<file path="src/rtl/mips_div_pkg.sv">
// Shared types and constants for the iterative MIPS DIV/DIVU unit.
package mips_div_pkg;
  localparam int DIV_WIDTH = 32;
  localparam int DIV_LAT   = DIV_WIDTH + 2;

  typedef enum logic [1:0] {
    IDLE,
    BUSY,
    FIX,
    DONE
  } div_state_e;
endpackage

</file>
<file path="src/rtl/div_step.sv">
// One restoring-division iteration: shift {rem, quo} left, trial-subtract the divisor.
module div_step
  import mips_div_pkg::*;
#(
  parameter int WIDTH = DIV_WIDTH
) (
  input  logic [WIDTH-1:0] rem,
  input  logic [WIDTH-1:0] quo,
  input  logic [WIDTH-1:0] divisor,
  output logic [WIDTH-1:0] rem_next,
  output logic [WIDTH-1:0] quo_next
);
  logic [WIDTH:0] rem_shift;
  logic [WIDTH:0] diff;

  always_comb begin
    // rem < divisor on entry, so the shifted value needs only one extra bit
    rem_shift = {rem, quo[WIDTH-1]};
    diff      = rem_shift - {1'b0, divisor};
    if (!diff[WIDTH]) begin
      rem_next = diff[WIDTH-1:0];
      quo_next = {quo[WIDTH-2:0], 1'b1};
    end else begin
      rem_next = rem_shift[WIDTH-1:0];
      quo_next = {quo[WIDTH-2:0], 1'b0};
    end
  end
endmodule

</file>
<file path="src/rtl/mips_divider.sv">
// Fixed-latency signed/unsigned 32-bit divider: magnitude conversion, WIDTH restoring
// iterations, sign fix-up; Hi = remainder, Lo = quotient.
module mips_divider
  import mips_div_pkg::*;
#(
  parameter int WIDTH = DIV_WIDTH
) (
  input  logic             clk,
  input  logic             reset,
  input  logic             validIn,
  input  logic             sign,
  input  logic [WIDTH-1:0] SrcA,
  input  logic [WIDTH-1:0] SrcB,
  output logic             validOut,
  output logic             busy,
  output logic [WIDTH-1:0] Hi,
  output logic [WIDTH-1:0] Lo
);
  localparam int CW = $clog2(WIDTH);

  div_state_e       state_reg, state_next;
  logic [CW-1:0]    cnt_reg, cnt_next;
  logic [WIDTH-1:0] rem_reg, rem_next;
  logic [WIDTH-1:0] quo_reg, quo_next;
  logic [WIDTH-1:0] divisor_reg, divisor_next;
  logic             q_neg_reg, q_neg_next;
  logic             r_neg_reg, r_neg_next;
  logic             divz_reg, divz_next;
  logic [WIDTH-1:0] hi_reg, hi_next;
  logic [WIDTH-1:0] lo_reg, lo_next;
  logic             valid_out_reg, valid_out_next;
  logic             busy_reg, busy_next;

  logic [WIDTH-1:0] a_mag, b_mag;
  logic [WIDTH-1:0] step_rem, step_quo;

  assign a_mag = (sign && SrcA[WIDTH-1]) ? -SrcA : SrcA;
  assign b_mag = (sign && SrcB[WIDTH-1]) ? -SrcB : SrcB;

  div_step #(.WIDTH(WIDTH)) u_step (
    .rem      (rem_reg),
    .quo      (quo_reg),
    .divisor  (divisor_reg),
    .rem_next (step_rem),
    .quo_next (step_quo)
  );

  always_ff @(posedge clk) begin
    if (reset) begin
      state_reg     <= IDLE;
      cnt_reg       <= '0;
      rem_reg       <= '0;
      quo_reg       <= '0;
      divisor_reg   <= '0;
      q_neg_reg     <= 1'b0;
      r_neg_reg     <= 1'b0;
      divz_reg      <= 1'b0;
      hi_reg        <= '0;
      lo_reg        <= '0;
      valid_out_reg <= 1'b0;
      busy_reg      <= 1'b0;
    end else begin
      state_reg     <= state_next;
      cnt_reg       <= cnt_next;
      rem_reg       <= rem_next;
      quo_reg       <= quo_next;
      divisor_reg   <= divisor_next;
      q_neg_reg     <= q_neg_next;
      r_neg_reg     <= r_neg_next;
      divz_reg      <= divz_next;
      hi_reg        <= hi_next;
      lo_reg        <= lo_next;
      valid_out_reg <= valid_out_next;
      busy_reg      <= busy_next;
    end
  end

  always_comb begin
    state_next   = state_reg;
    cnt_next     = cnt_reg;
    rem_next     = rem_reg;
    quo_next     = quo_reg;
    divisor_next = divisor_reg;
    q_neg_next   = q_neg_reg;
    r_neg_next   = r_neg_reg;
    divz_next    = divz_reg;
    hi_next      = hi_reg;
    lo_next      = lo_reg;
    case (state_reg)
      IDLE: begin
        if (validIn) begin
          state_next   = BUSY;
          cnt_next     = '0;
          rem_next     = '0;
          quo_next     = a_mag;
          divisor_next = b_mag;
          q_neg_next   = sign & (SrcA[WIDTH-1] ^ SrcB[WIDTH-1]);
          r_neg_next   = sign & SrcA[WIDTH-1];
          divz_next    = (SrcB == '0);
        end
      end
      BUSY: begin
        rem_next = step_rem;
        quo_next = step_quo;
        cnt_next = cnt_reg + 1'b1;
        if (cnt_reg == CW'(WIDTH - 1)) state_next = FIX;
      end
      FIX: begin
        // A zero divisor leaves rem = |A|, so the remainder fix-up restores raw SrcA
        lo_next    = divz_reg ? '1 : (q_neg_reg ? -quo_reg : quo_reg);
        hi_next    = r_neg_reg ? -rem_reg : rem_reg;
        state_next = DONE;
      end
      DONE: state_next = IDLE;
      default: state_next = IDLE;
    endcase
    valid_out_next = (state_next == DONE);
    busy_next      = (state_next != IDLE);
  end

  assign validOut = valid_out_reg;
  assign busy     = busy_reg;
  assign Hi       = hi_reg;
  assign Lo       = lo_reg;
endmodule

</file>
<file path="config.mk">
export PLATFORM = asap7
export DESIGN_NAME = mips_divider
export DESIGN_NICKNAME = d
export VERILOG_FILES = /design/src/rtl/mips_div_pkg.sv /design/src/rtl/div_step.sv /design/src/rtl/mips_divider.sv
export SDC_FILE = /design/constraint.sdc
export NUM_CORES = 1
export LEC_CHECK = 0
export ABC_AREA = 1
export BUFFER_PORTS_ARGS = -buffer_cell BUFx2_ASAP7_75t_R
export CORE_MARGIN = 1
export CORE_UTILIZATION = 45
export CORNER = TC
export CTS_BUF_LIST = BUFx16f_ASAP7_75t_R
export CTS_CLUSTER_SIZE = 30
export DETAILED_ROUTE_END_ITERATION = 16
export GPL_ROUTABILITY_DRIVEN = 0
export GPL_TIMING_DRIVEN = 0
export HOLD_SLACK_MARGIN = 5.0
export PLACE_DENSITY_LB_ADDON = 0.1
export SYNTH_ARGS = -nofsm -noshare
export SYNTH_HDL_FRONTEND = slang
export SYNTH_SLANG_ARGS = --single-unit
</file>
<file path="constraint.sdc">
# times in ps, capacitances in fF
create_clock -name clk -period 465 [get_ports clk]
set_input_delay 0 -clock clk [delete_from_list [all_inputs] [get_ports clk]]
set_output_delay 0 -clock clk [all_outputs]
set_load 5 [all_outputs]
</file>
==> results of run 1 <==
[routing by layer]
| layer | global-route usage (%) | vias to the layer above | part of all wire (%) |
|---|---|---|---|
| M2 | 30.9 | 9108 | 44 |
| M1 | - | 6664 | - |
| M4 | 3.02 | 84 | 9.3 |
| M5 | 2.03 | 2 | 1.7 |
| M6 | 0 | 0 | 0 |
| M3 | 22.6 | 843 | 45 |
| M7 | 0 | - | 0 |
[power by group through the flow]
stage               clock, µW  combinational, µW  sequential, µW
floorplan                   0                997             534
finish                    479               1170             533
CTS                       484               1170             532
detailed placement          0               1140             544
global placement            0               1130             544
global route              498               1220             534
[area by class of cell]
| cell class | instances | area (µm²) | share of cell area, % |
|---|---|---|---|
| Buffer | 89 | 6.91 | 2.84 |
| Clock buffer | 18 | 5.77 | 2.37 |
| Inverter | 274 | 12.1 | 4.96 |
| Tap cell | 158 | 4.61 | 1.89 |
| Clock inverter | 14 | 1.39 | 0.569 |
| Sequential cell | 172 | 50.2 | 20.6 |
| Multi-Input combinational cell | 1313 | 140 | 57.5 |
| Timing Repair Buffer | 310 | 22.6 | 9.28 |
[cells by family (layout without fill, tap and decap cells)]
group	after synthesis	count (layout)	share of synthesized area [%]
AO/OA/AOI/OAI	623	623	32.3
XOR/XNOR	126	126	9.69
adder cells (fa/ha/maj)	1	1	0.0976
buffers and inverters	363	705	9.08
flip-flops	172	172	24.0
AND/OR/NAND/NOR	563	563	24.8
[timing repair]
item | in CTS | in global routing
endpoints found under the hold margin | 65 | 0
hold buffers | 179 | 0
resized for setup | 0 | 1
endpoints found under the setup margin | 0 | 4
[through the flow]
stage                     total power [µW]  cell area, µm²  hold slack (ps)
after floorplan                       1530             209             2.44
after global placement                1680             223             26.0
after detailed placement              1680             223             25.9
after CTS                             2180             243             6.34
after global routing                  2250             243             11.9
final                                 2180             243             12.8
[worst max-delay path: stages, from the launching register on]
cell	delay, ps
DFFHQNx2	75
INVx1	27
NOR2x1	19
INVx1	17
FAx1	26
INVx1	23
OAI21x1	19
AOI21x1	25
NAND2x1	14
AOI21x1	20
OAI21x1	19
NAND3x1	26
NAND2x2	20
BUFx3	34
NOR2x1	19
OAI21x1	14
AOI21x1	15
[synth_stat cells, types with 5 or more instances]
| cell type | count | area (µm²) |
|---|---|---|
| AOI22x1 | 11 | 1.60 |
| BUFx2 | 68 | 4.96 |
| BUFx3 | 18 | 1.57 |
| OA21x2 | 111 | 11.3 |
| OR2x2 | 17 | 1.49 |
| AND3x1 | 39 | 3.41 |
| OAI21x1 | 87 | 10.1 |
| INVx2 | 6 | 0.350 |
| XNOR2x2 | 20 | 3.21 |
| NAND3x1 | 15 | 2.41 |
| AND4x1 | 14 | 1.43 |
| OAI22x1 | 5 | 0.729 |
| NAND2x1 | 226 | 19.8 |
| NOR2x1 | 156 | 13.6 |
| DFFHQNx1 | 172 | 50.2 |
| INVx1 | 268 | 11.7 |
| XOR2x2 | 102 | 16.4 |
| OR4x1 | 5 | 0.510 |
| OR3x1 | 16 | 1.40 |
| AOI221x1 | 6 | 1.22 |
| NOR2x2 | 6 | 0.875 |
| OA211x2 | 6 | 0.700 |
| AND2x2 | 55 | 4.81 |
| AO32x1 | 21 | 2.45 |
| NOR3x1 | 8 | 1.28 |
| AO21x1 | 157 | 13.7 |
| AOI21x1 | 216 | 25.2 |
| NAND2x2 | 5 | 0.729 |
[worst max path at each step]
stage / to / cells past startpoint
2_1_floorplan: rem_reg[5] / 16
3_3_place_gp: rem_reg[5] / 14
3_5_place_dp: rem_reg[5] / 14
4_1_cts: rem_reg[16] / 16
5_1_grt: rem_reg[16] / 16
6_report: rem_reg[16] / 16
==> results.tsv, run 1 <==
metric	value	unit
Fin. Hold Viols	0	
WHS Path Cells	6	
Final Instance Count excl. Fillers	2348	
R2R Setup Slk	24	ps
crit path DAT	484	ps
Fill cells	2619	
post-synth cell types	36	
Post-route DRC	0	
switch share	43.2	%
Placed Instances	2137	
final antenna-violating net count	0	
max_cap viols	0	
DRT iter0 DRCs	209	
Synth Warn #	1	
CTS root buf	BUFx16f	
outcome	finished clean	
IR drop worst, VDD	4.50	mV
post-synthesis cell area	209	µm²
Mapped Avg Cell Area	0.113	µm²
TritonCTS buffer count	17	
Vias/cell	7.11	
Reg-to-Reg End	rem_reg[16]	
sequential share of power	24.5	%
per-cell routed wire length	2.34	µm
commonest non-fill, non-tap cells in the layout	378 x BUFx2, 269 x INVx1, 226 x NAND2x1	
Horiz. Die Dim	23.6	µm
Worst Setup SP	quo_reg[31]	
routed wl M4	510	µm
clock power share	22.0	%
most common cell after layout, fill and taps aside	BUFx2	
final net count	2246	
I/O pin cnt	134	
max-slew violations	0	
reg2reg start	quo_reg[31]	
Placement Setup Slack	26.7	ps
crit-path max FO	10	
# diodes	0	
pwr/cell area	8940	mW/mm²
# Post-CTS Setup Buffers	0	
number of buffers added on ports	131	
achievable frequency	2270	MHz
HPWL Detailed	4.50	mm
M3 wire len	2.49	mm
CTS Sinks	172	
post-route clock period utilization	94.8	%
ys flop type	DFFHQNx1	
Skew-Pair Late Insertion Delay	65	ps
Combinational Power Share	53.5	%
Clock Path Buffers	2	
Seq/Total Area, Yosys	24.0	%
Area growth, synth to finish	16.4	%
die area	555	µm²
share of layout cells above drive strength 1	34.7	%
Setup CP Type	flop to flop	
drt first pass iters	4	
RSZ-0062 raised after global routing	no	
Setup TNS	0	ps
Critical Path End Type	flop	
total grt overflow	0	
clock slew at reported path FFs	13	ps
HP Class	primary input to flop	
Psw	939	µW
core area	458	µm²
FP Rows	79	
H-tree depth	4	
utilization after layout	53.1	%
Setup violations, final	0	
R2R cell count	16	
Routed M2 length	2.41	mm
vias in the first global route	15200	
hold_sp	SrcA[25]	
worst-margin pin slew	107	ps
CP required	508	ps
All-Layer GR Usage	12.0	%
Synth Instances	1848	
Yosys reg bits	172	
ys async rst share	0	%
Leak	0.230	µW
worst hold endpoint	quo_reg[25]	
Startpoint Class	flop	
Setup WS post-layout	24.4	ps
skew final	9.26	ps
Mapped Nets	1917	
Worst slew margin	66.7	%
WL final	5.50	mm
TritonCTS clock tree	done	
largest net degree at the start of global routing	17	
Die Span Y	23.6	µm
Pint	1240	µW
first-pass GRT wire length	8.33	mm
Tmin final	441	ps
Starting Density	45.6	%
routed via count	16700	
No activity file was read; power rests on OpenSTA's default activity.
==> run 2, diff against run 1 <==
Settings changed: CORE_ASPECT_RATIO set to 0.7.
==> run 2 against run 1 <==
Effect of this change: combinational power hardly changed; largest cell class unchanged; fmax is 2.3% higher; final area is 0.83% higher.
==> results.tsv, run 2 (synthesis gave the netlist of run 1 again) <==
metric	value	unit	change
largest net degree at the start of global routing	17		unchanged
post-route clock period utilization	92.6	%	-2.1 points
sequential share of power	24.1	%	-0.4 points
switch share	43.3	%	+0.15 points
DRT iter0 DRCs	218		+4.3%
H-tree depth	4		unchanged
Horiz. Die Dim	27.8	µm	+18%
Critical Path Max Stage Delay	63	ps	-12 ps
worst hold endpoint	quo_reg[11]		
critical-path cell list	INVx1, NOR2x1, INVx1, FAx1, AOI21x1, OAI21x1, OAI21x1, AOI21x1, OAI21x1, XOR2x2, BUFx4f, AOI21x1, NAND2x1, AOI21x1		
R2R Setup Slk	34	ps	+10 ps
clock slew at reported path FFs	13	ps	about the same
Starting Density	45.6	%	about the same
Critical Path End Type	flop		
routed via count	17000		+1.7%
Skew-Pair Late Insertion Delay	74	ps	+9 ps
Tmin final	431	ps	-9.82 ps
HPWL Detailed	4.63	mm	+2.9%
CP delay by family, top	compound AO/OA/AOI/OAI gates		
clock power share	22.8	%	+0.8 points
Setup violations, final	0		unchanged
Worst slew margin	66.8	%	about the same
commonest non-fill, non-tap cells in the layout	386 x BUFx2, 269 x INVx1, 226 x NAND2x1		
first-pass GRT wire length	8.50	mm	+2.0%
final net count	2256		+0.45%
Fill cells	2487		-5.0%
CTS Sinks	172		unchanged
Leak	0.231	µW	+0.67%
pwr/cell area	9020	mW/mm²	+0.91%
IR drop worst, VDD	5.48	mV	+22%
WL final	5.68	mm	+3.3%
per-cell routed wire length	2.40	µm	+2.5%
outcome	finished clean		
crit path DAT	476	ps	-8 ps
vias in the first global route	15200		-0.19%
Setup TNS	0	ps	unchanged
most common cell after layout, fill and taps aside	BUFx2		
drt first pass iters	4		unchanged
total grt overflow	0		unchanged
core area	458	µm²	about the same
# diodes	0		unchanged
crit-path max FO	10		unchanged
Die Span Y	20.0	µm	-15%
Reg-to-Reg End	rem_reg[5]		
RSZ-0062 raised after global routing	no		
Post-route DRC	0		unchanged
M3 wire len	2.22	mm	-11%
final antenna-violating net count	0		unchanged
reg2reg start	quo_reg[31]		
All-Layer GR Usage	12.4	%	+0.42 points
R2R cell count	14		-2
CP most frequent cell	AOI21x1		
Routed M2 length	2.66	mm	+11%
worst-margin pin slew	106	ps	-0.150 ps
Vias/cell	7.18		+0.96%
TritonCTS buffer count	17		unchanged
TritonCTS clock tree	done		
max-slew violations	0		unchanged
share of layout cells above drive strength 1	35.0	%	+0.30 points
WHS Path Cells	5		-1
number of buffers added on ports	131		unchanged
Combinational Power Share	53.1	%	-0.4 points
FP Rows	66		-16%
CP bufs+invs	3		-1
Psw	959	µW	+2.1%
HP Class	primary input to flop		
dpl cell area	223	µm²	+0.10%
crit path max-delay cell type	DFFHQNx2		
Area growth, synth to finish	17.4	%	
Fin. Hold Viols	0		unchanged
achievable frequency	2320	MHz	+2.3%
routed wl M4	680	µm	+33%
skew final	16.5	ps	+7.22 ps
I/O pin cnt	134		unchanged
Pint	1260	µW	+1.5%
CTS root buf	BUFx16f		
die area	556	µm²	+0.25%
max_cap viols	0		unchanged
Clock Path Buffers	2		unchanged
Startpoint Class	flop		
Worst path depth	14		-2
post-route cell area	245	µm²	+0.83%
hold_sp	SrcA[11]		
Setup CP Type	flop to flop		
CP required	510	ps	+2 ps
[run 2: cell types whose count changed in the layout (fill, tap and decap cells not counted), sizes merged]
cell and delta:
BUF +11, INV -4, CKINVDC +3
[run 2: worst max path at each step]
| stage | from | endpoint |
|---|---|---|
| 2_1_floorplan | quo_reg[31] | rem_reg[5] |
| 3_3_place_gp | quo_reg[31] | rem_reg[5] |
| 3_5_place_dp | quo_reg[31] | rem_reg[5] |
| 4_1_cts | quo_reg[31] | rem_reg[5] |
| 5_1_grt | quo_reg[31] | rem_reg[5] |
| 6_report | quo_reg[31] | rem_reg[5] |
[run 2: what timing repair did]
item                                    4_1_cts  5_1_grt
resized for setup                             0        1
hold buffers                                187        0
hold endpoints to repair                     70        0
endpoints found under the setup margin        0        9
setup buffers                                 0        2
[run 2: worst reg2reg max path, stage delays in order (launching register included)]
cell and delay (ps):
DFFHQNx2 63, INVx1 22, NOR2x1 19, INVx1 18, FAx1 27, AOI21x1 22
OAI21x1 18, OAI21x1 34, AOI21x1 31, OAI21x1 24, XOR2x2 42, BUFx4f 41
AOI21x1 24, NAND2x1 13, AOI21x1 13
[run 2: power by group through the flow]
stage	sequential [µW]	clock [µW]	combinational, µW
floorplan	534	0	997
global placement	545	0	1140
detailed placement	545	0	1140
CTS	533	509	1170
global route	534	524	1230
finish	533	505	1180
[run 2: per-layer routing]
layer	track usage, %	vias up
M7	0	-
M6	0	0
M5	2.26	2
M4	4.22	124
M3	20.0	1003
M2	34.8	9177
M1	-	6684
[run 2: stage by stage]
| step | setup slack, ps | instances | hold WS [ps] | utilization [%] | power, µW |
|---|---|---|---|---|---|
| 3_5_place_dp | 19.3 | 2145 | 26.0 | 48.8 | 1680 |
| 2_1_floorplan | 72.0 | 1848 | 2.44 | - | 1530 |
| 3_3_place_gp | 20.3 | 2145 | 25.9 | 48.8 | 1680 |
| 4_1_cts | 10.3 | 2364 | 5.12 | 53.5 | 2210 |
| 6_report | 34.2 | 2366 | 5.88 | 53.6 | 2210 |
| 5_1_grt | 17.6 | 2366 | 6.24 | 53.6 | 2290 |
[run 2: cell type report]
| type | instances | area, µm² | share of cell area, % |
|---|---|---|---|
| Buffer | 89 | 6.91 | 2.82 |
| Clock buffer | 19 | 6.09 | 2.48 |
| Clock inverter | 13 | 2.08 | 0.849 |
| Inverter | 274 | 12.1 | 4.92 |
| Multi-Input combinational cell | 1313 | 140 | 57.0 |
| Sequential cell | 172 | 50.2 | 20.4 |
| Tap cell | 166 | 4.84 | 1.97 |
| Timing Repair Buffer | 320 | 23.4 | 9.52 |
==> run 3, diff against run 2 <==
Settings changed: SETUP_SLACK_MARGIN set to 40.0, SYNTH_HIERARCHICAL set to 1, SYNTH_MINIMUM_KEEP_SIZE set to 0.
==> run 3 against run 2 <==
Effect of this change: flip-flop and latch count unchanged; sequential power is 9.6% lower; non-clock buffer count is 85 higher; clock power is essentially flat; wire length rose by 3.5%; sequential share of layout area down 1.4 points; critical path depth grew 2; final area is 7.7% higher; die area increased by 5.3%; setup slack gained 18 ps; synthesized area is 5.8% higher; clock-buffer cell count increased by 1.
==> results.tsv, run 3 <==
metric	value	unit	change
outcome	finished clean		
Starting Density	45.5	%	-0.13 points
number of buffers added on ports	132		+0.76%
ys flop type	DFFHQNx1		
largest net degree at the start of global routing	17		unchanged
final antenna-violating net count	0		unchanged
post-synth cell types	42		+17%
max_cap viols	0		unchanged
CTS Sinks	172		unchanged
skew final	10.7	ps	-5.79 ps
HP Class	primary input to flop		
worst-margin pin slew	80.6	ps	-25.8 ps
WHS Path Cells	4		-1
Setup CP Type	flop to flop		
routed via count	18200		+7.3%
Worst path depth	16		+2
Startpoint Class	flop		
CP delay by family, top	compound AO/OA/AOI/OAI gates		
Skew-Pair Late Insertion Delay	68	ps	-7 ps
Critical Path End Type	flop		
Setup violations, final	0		unchanged
Critical Path Max Stage Delay	57	ps	-6 ps
pwr/cell area	5470	mW/mm²	-39%
Fin. Hold Viols	0		unchanged
FP Rows	68		+3.0%
Setup TNS	0	ps	unchanged
largest area contributor in the synthesized netlist	DFFHQNx1		
die area	585	µm²	+5.3%
Final Hold Slack	11.9	ps	+6.06 ps
vias in the first global route	15600		+2.5%
RSZ-0062 raised after global routing	yes		
Seq/Total Area, Yosys	22.7	%	-1.3 points
utilization after layout	54.4	%	+0.82 points
Mapped Avg Cell Area	0.111	µm²	-2.0%
Area growth, synth to finish	19.5	%	
Tot Pwr	1450	µW	-35%
Synth Warn #	33		+32
crit path DAT	467	ps	-8 ps
count leader, synth	INVx1		
IR drop worst, VDD	4.52	mV	-18%
core area	486	µm²	+6.1%
Register Area	50.2	µm²	about the same
Yosys reg bits	172		unchanged
CP required	519	ps	+10 ps
post-synth top area share	22.7	%	-1.3 points
post-synthesis cell area	221	µm²	+5.8%
most common cell after layout, fill and taps aside	BUFx2		
Horiz. Die Dim	28.5	µm	+2.6%
crit-path max FO	5		-5
# diodes	0		unchanged
drt first pass iters	4		unchanged
R2R cell count	16		+2
HPWL Detailed	4.87	mm	+5.2%
CP bufs+invs	5		+2
combined area of the multi-input logic cells	148	µm²	+6.0%
Leak	0.266	µW	+15%
final net count	2456		+8.9%
ys async rst share	0	%	unchanged
Fill cells	2753		+11%
share of layout cells above drive strength 1	37.8	%	+2.8 points
Die Span Y	20.5	µm	+2.6%
Mapped Nets	2063		+7.6%
Tmin final	413	ps	-17.9 ps
All-Layer GR Usage	11.9	%	-0.47 points
Worst slew margin	74.8	%	+8.1 points
Area contributors post-synth	DFFHQNx1 23%, AOI21x1 11%, NOR2x1 7.8%		
Post-route DRC	0		unchanged
I/O pin cnt	134		unchanged
max-slew violations	0		unchanged
total grt overflow	0		unchanged
crit path max-delay cell type	DFFHQNx1		
Synth Instances	1994		+7.9%
WL final	5.88	mm	+3.5%
critical-path cell list	INVx2, BUFx3, INVx1, FAx1, NAND2x1, AOI21x1, NAND2x1, AOI21x1, OAI21x1, NAND3x2, NAND2x2, BUFx12f, INVx5, AO32x1, AO21x1, AND2x2		
H-tree depth	4		unchanged
TritonCTS clock tree	done		
commonest non-fill, non-tap cells in the layout	390 x BUFx2, 281 x INVx1, 211 x AOI21x1		
DRT iter0 DRCs	353		+62%
clock slew at reported path FFs	13	ps	about the same
first-pass GRT wire length	8.72	mm	+2.6%
CTS root buf	BUFx16f		
per-cell routed wire length	2.29	µm	-4.7%
Clock Path Buffers	2		unchanged
post-route clock period utilization	88.8	%	-3.9 points
TritonCTS buffer count	17		unchanged
Vias/cell	7.09		-1.3%
achievable frequency	2420	MHz	+4.3%
top cells by count, synth	310 x INVx1, 211 x AOI21x1, 198 x NOR2x1, 187 x NAND2x1, 172 x DFFHQNx1		
run 3: cell types whose count changed in the layout (fill, tap and decap cells not counted), moves of 9 or more:
cell and delta:
INVx1 +12, AO32x1 +27, XOR2x2 -9, AND2x2 +9, NOR2x1 +40, OA21x2 -10, OAI21x1 +36, BUFx3 +67
NAND2x1 -42, AOI22x1 -10, INVx2 +26, AND4x1 +9, XNOR2x2 +12
run 3: metal layers:
| metal | global-route usage [%] | wire length [µm] | vias up |
|---|---|---|---|
| M7 | 0 | 0 | - |
| M6 | 0 | 0 | 0 |
| M5 | 1.80 | 89 | 0 |
| M4 | 3.95 | 694 | 93 |
| M3 | 17.9 | 2210 | 1072 |
| M2 | 35.5 | 2880 | 9805 |
| M1 | - | - | 7255 |
run 3: timing repair:
item / in CTS / in global routing
pin swaps: 9 / 27
setup endpoints to repair: 33 / 25
hold endpoints to repair: 65 / 0
setup buffers: 37 / 39
gates resized for setup: 38 / 28
hold buffers: 166 / 0
run 3: worst reg2reg max path, delay by kind of cell (launching register included):
kind / cells / stage delay, ps
fa+ha+maj: 1 / 26
simple gates: 5 / 103
compound gates: 5 / 130
buf+inv: 5 / 87
flops: 1 / 57
run 3: logic make-up (layout without fill, tap and decap cells):
group / count (synthesis) / in the layout / synth area share [%]
fa+ha+maj: 1 / 1 / 0.0923
compound gates: 655 / 655 / 32.1
simple gates: 601 / 601 / 25.3
xor+xnor: 127 / 127 / 9.22
flops: 172 / 172 / 22.7
buf+inv: 438 / 844 / 10.6
run 3: per-stage QoR:
stage	worst slack (ps)	area [µm²]	std cells
floorplan	12.4	222	1994
global placement	-48.5	236	2297
detailed placement	-52.3	236	2297
CTS	40.0	260	2532
global route	36.7	264	2571
finish	52.1	264	2571
run 3: path summary, 6_finish.rpt:
check | from | end | slack, ps
setup reg to reg | rem_reg[0] | quo_reg[0] | 52
hold reg to reg | quo_reg[28] | Lo[28] | 58
setup / recovery | rem_reg[0] | quo_reg[0] | 52
hold / removal | SrcA[14] | quo_reg[14] | 12
run 3: layout make-up:
| type | count | share of cell area [%] |
|---|---|---|
| plain buffers | 120 | 3.75 |
| repair buffers | 374 | 10.8 |
| multi-input cells | 1384 | 56.1 |
| flip-flops and latches | 172 | 19.0 |
| clock inverters | 12 | 0.524 |
| well taps | 171 | 1.89 |
| inverters | 318 | 5.53 |
| clock buffers | 20 | 2.43 |
run 3: report_power, final:
group	switching (µW)	internal (µW)	total (µW)
Clock	197	304	502
Combinational	262	200	462
Sequential	17.4	465	482
Total	476	970	1450
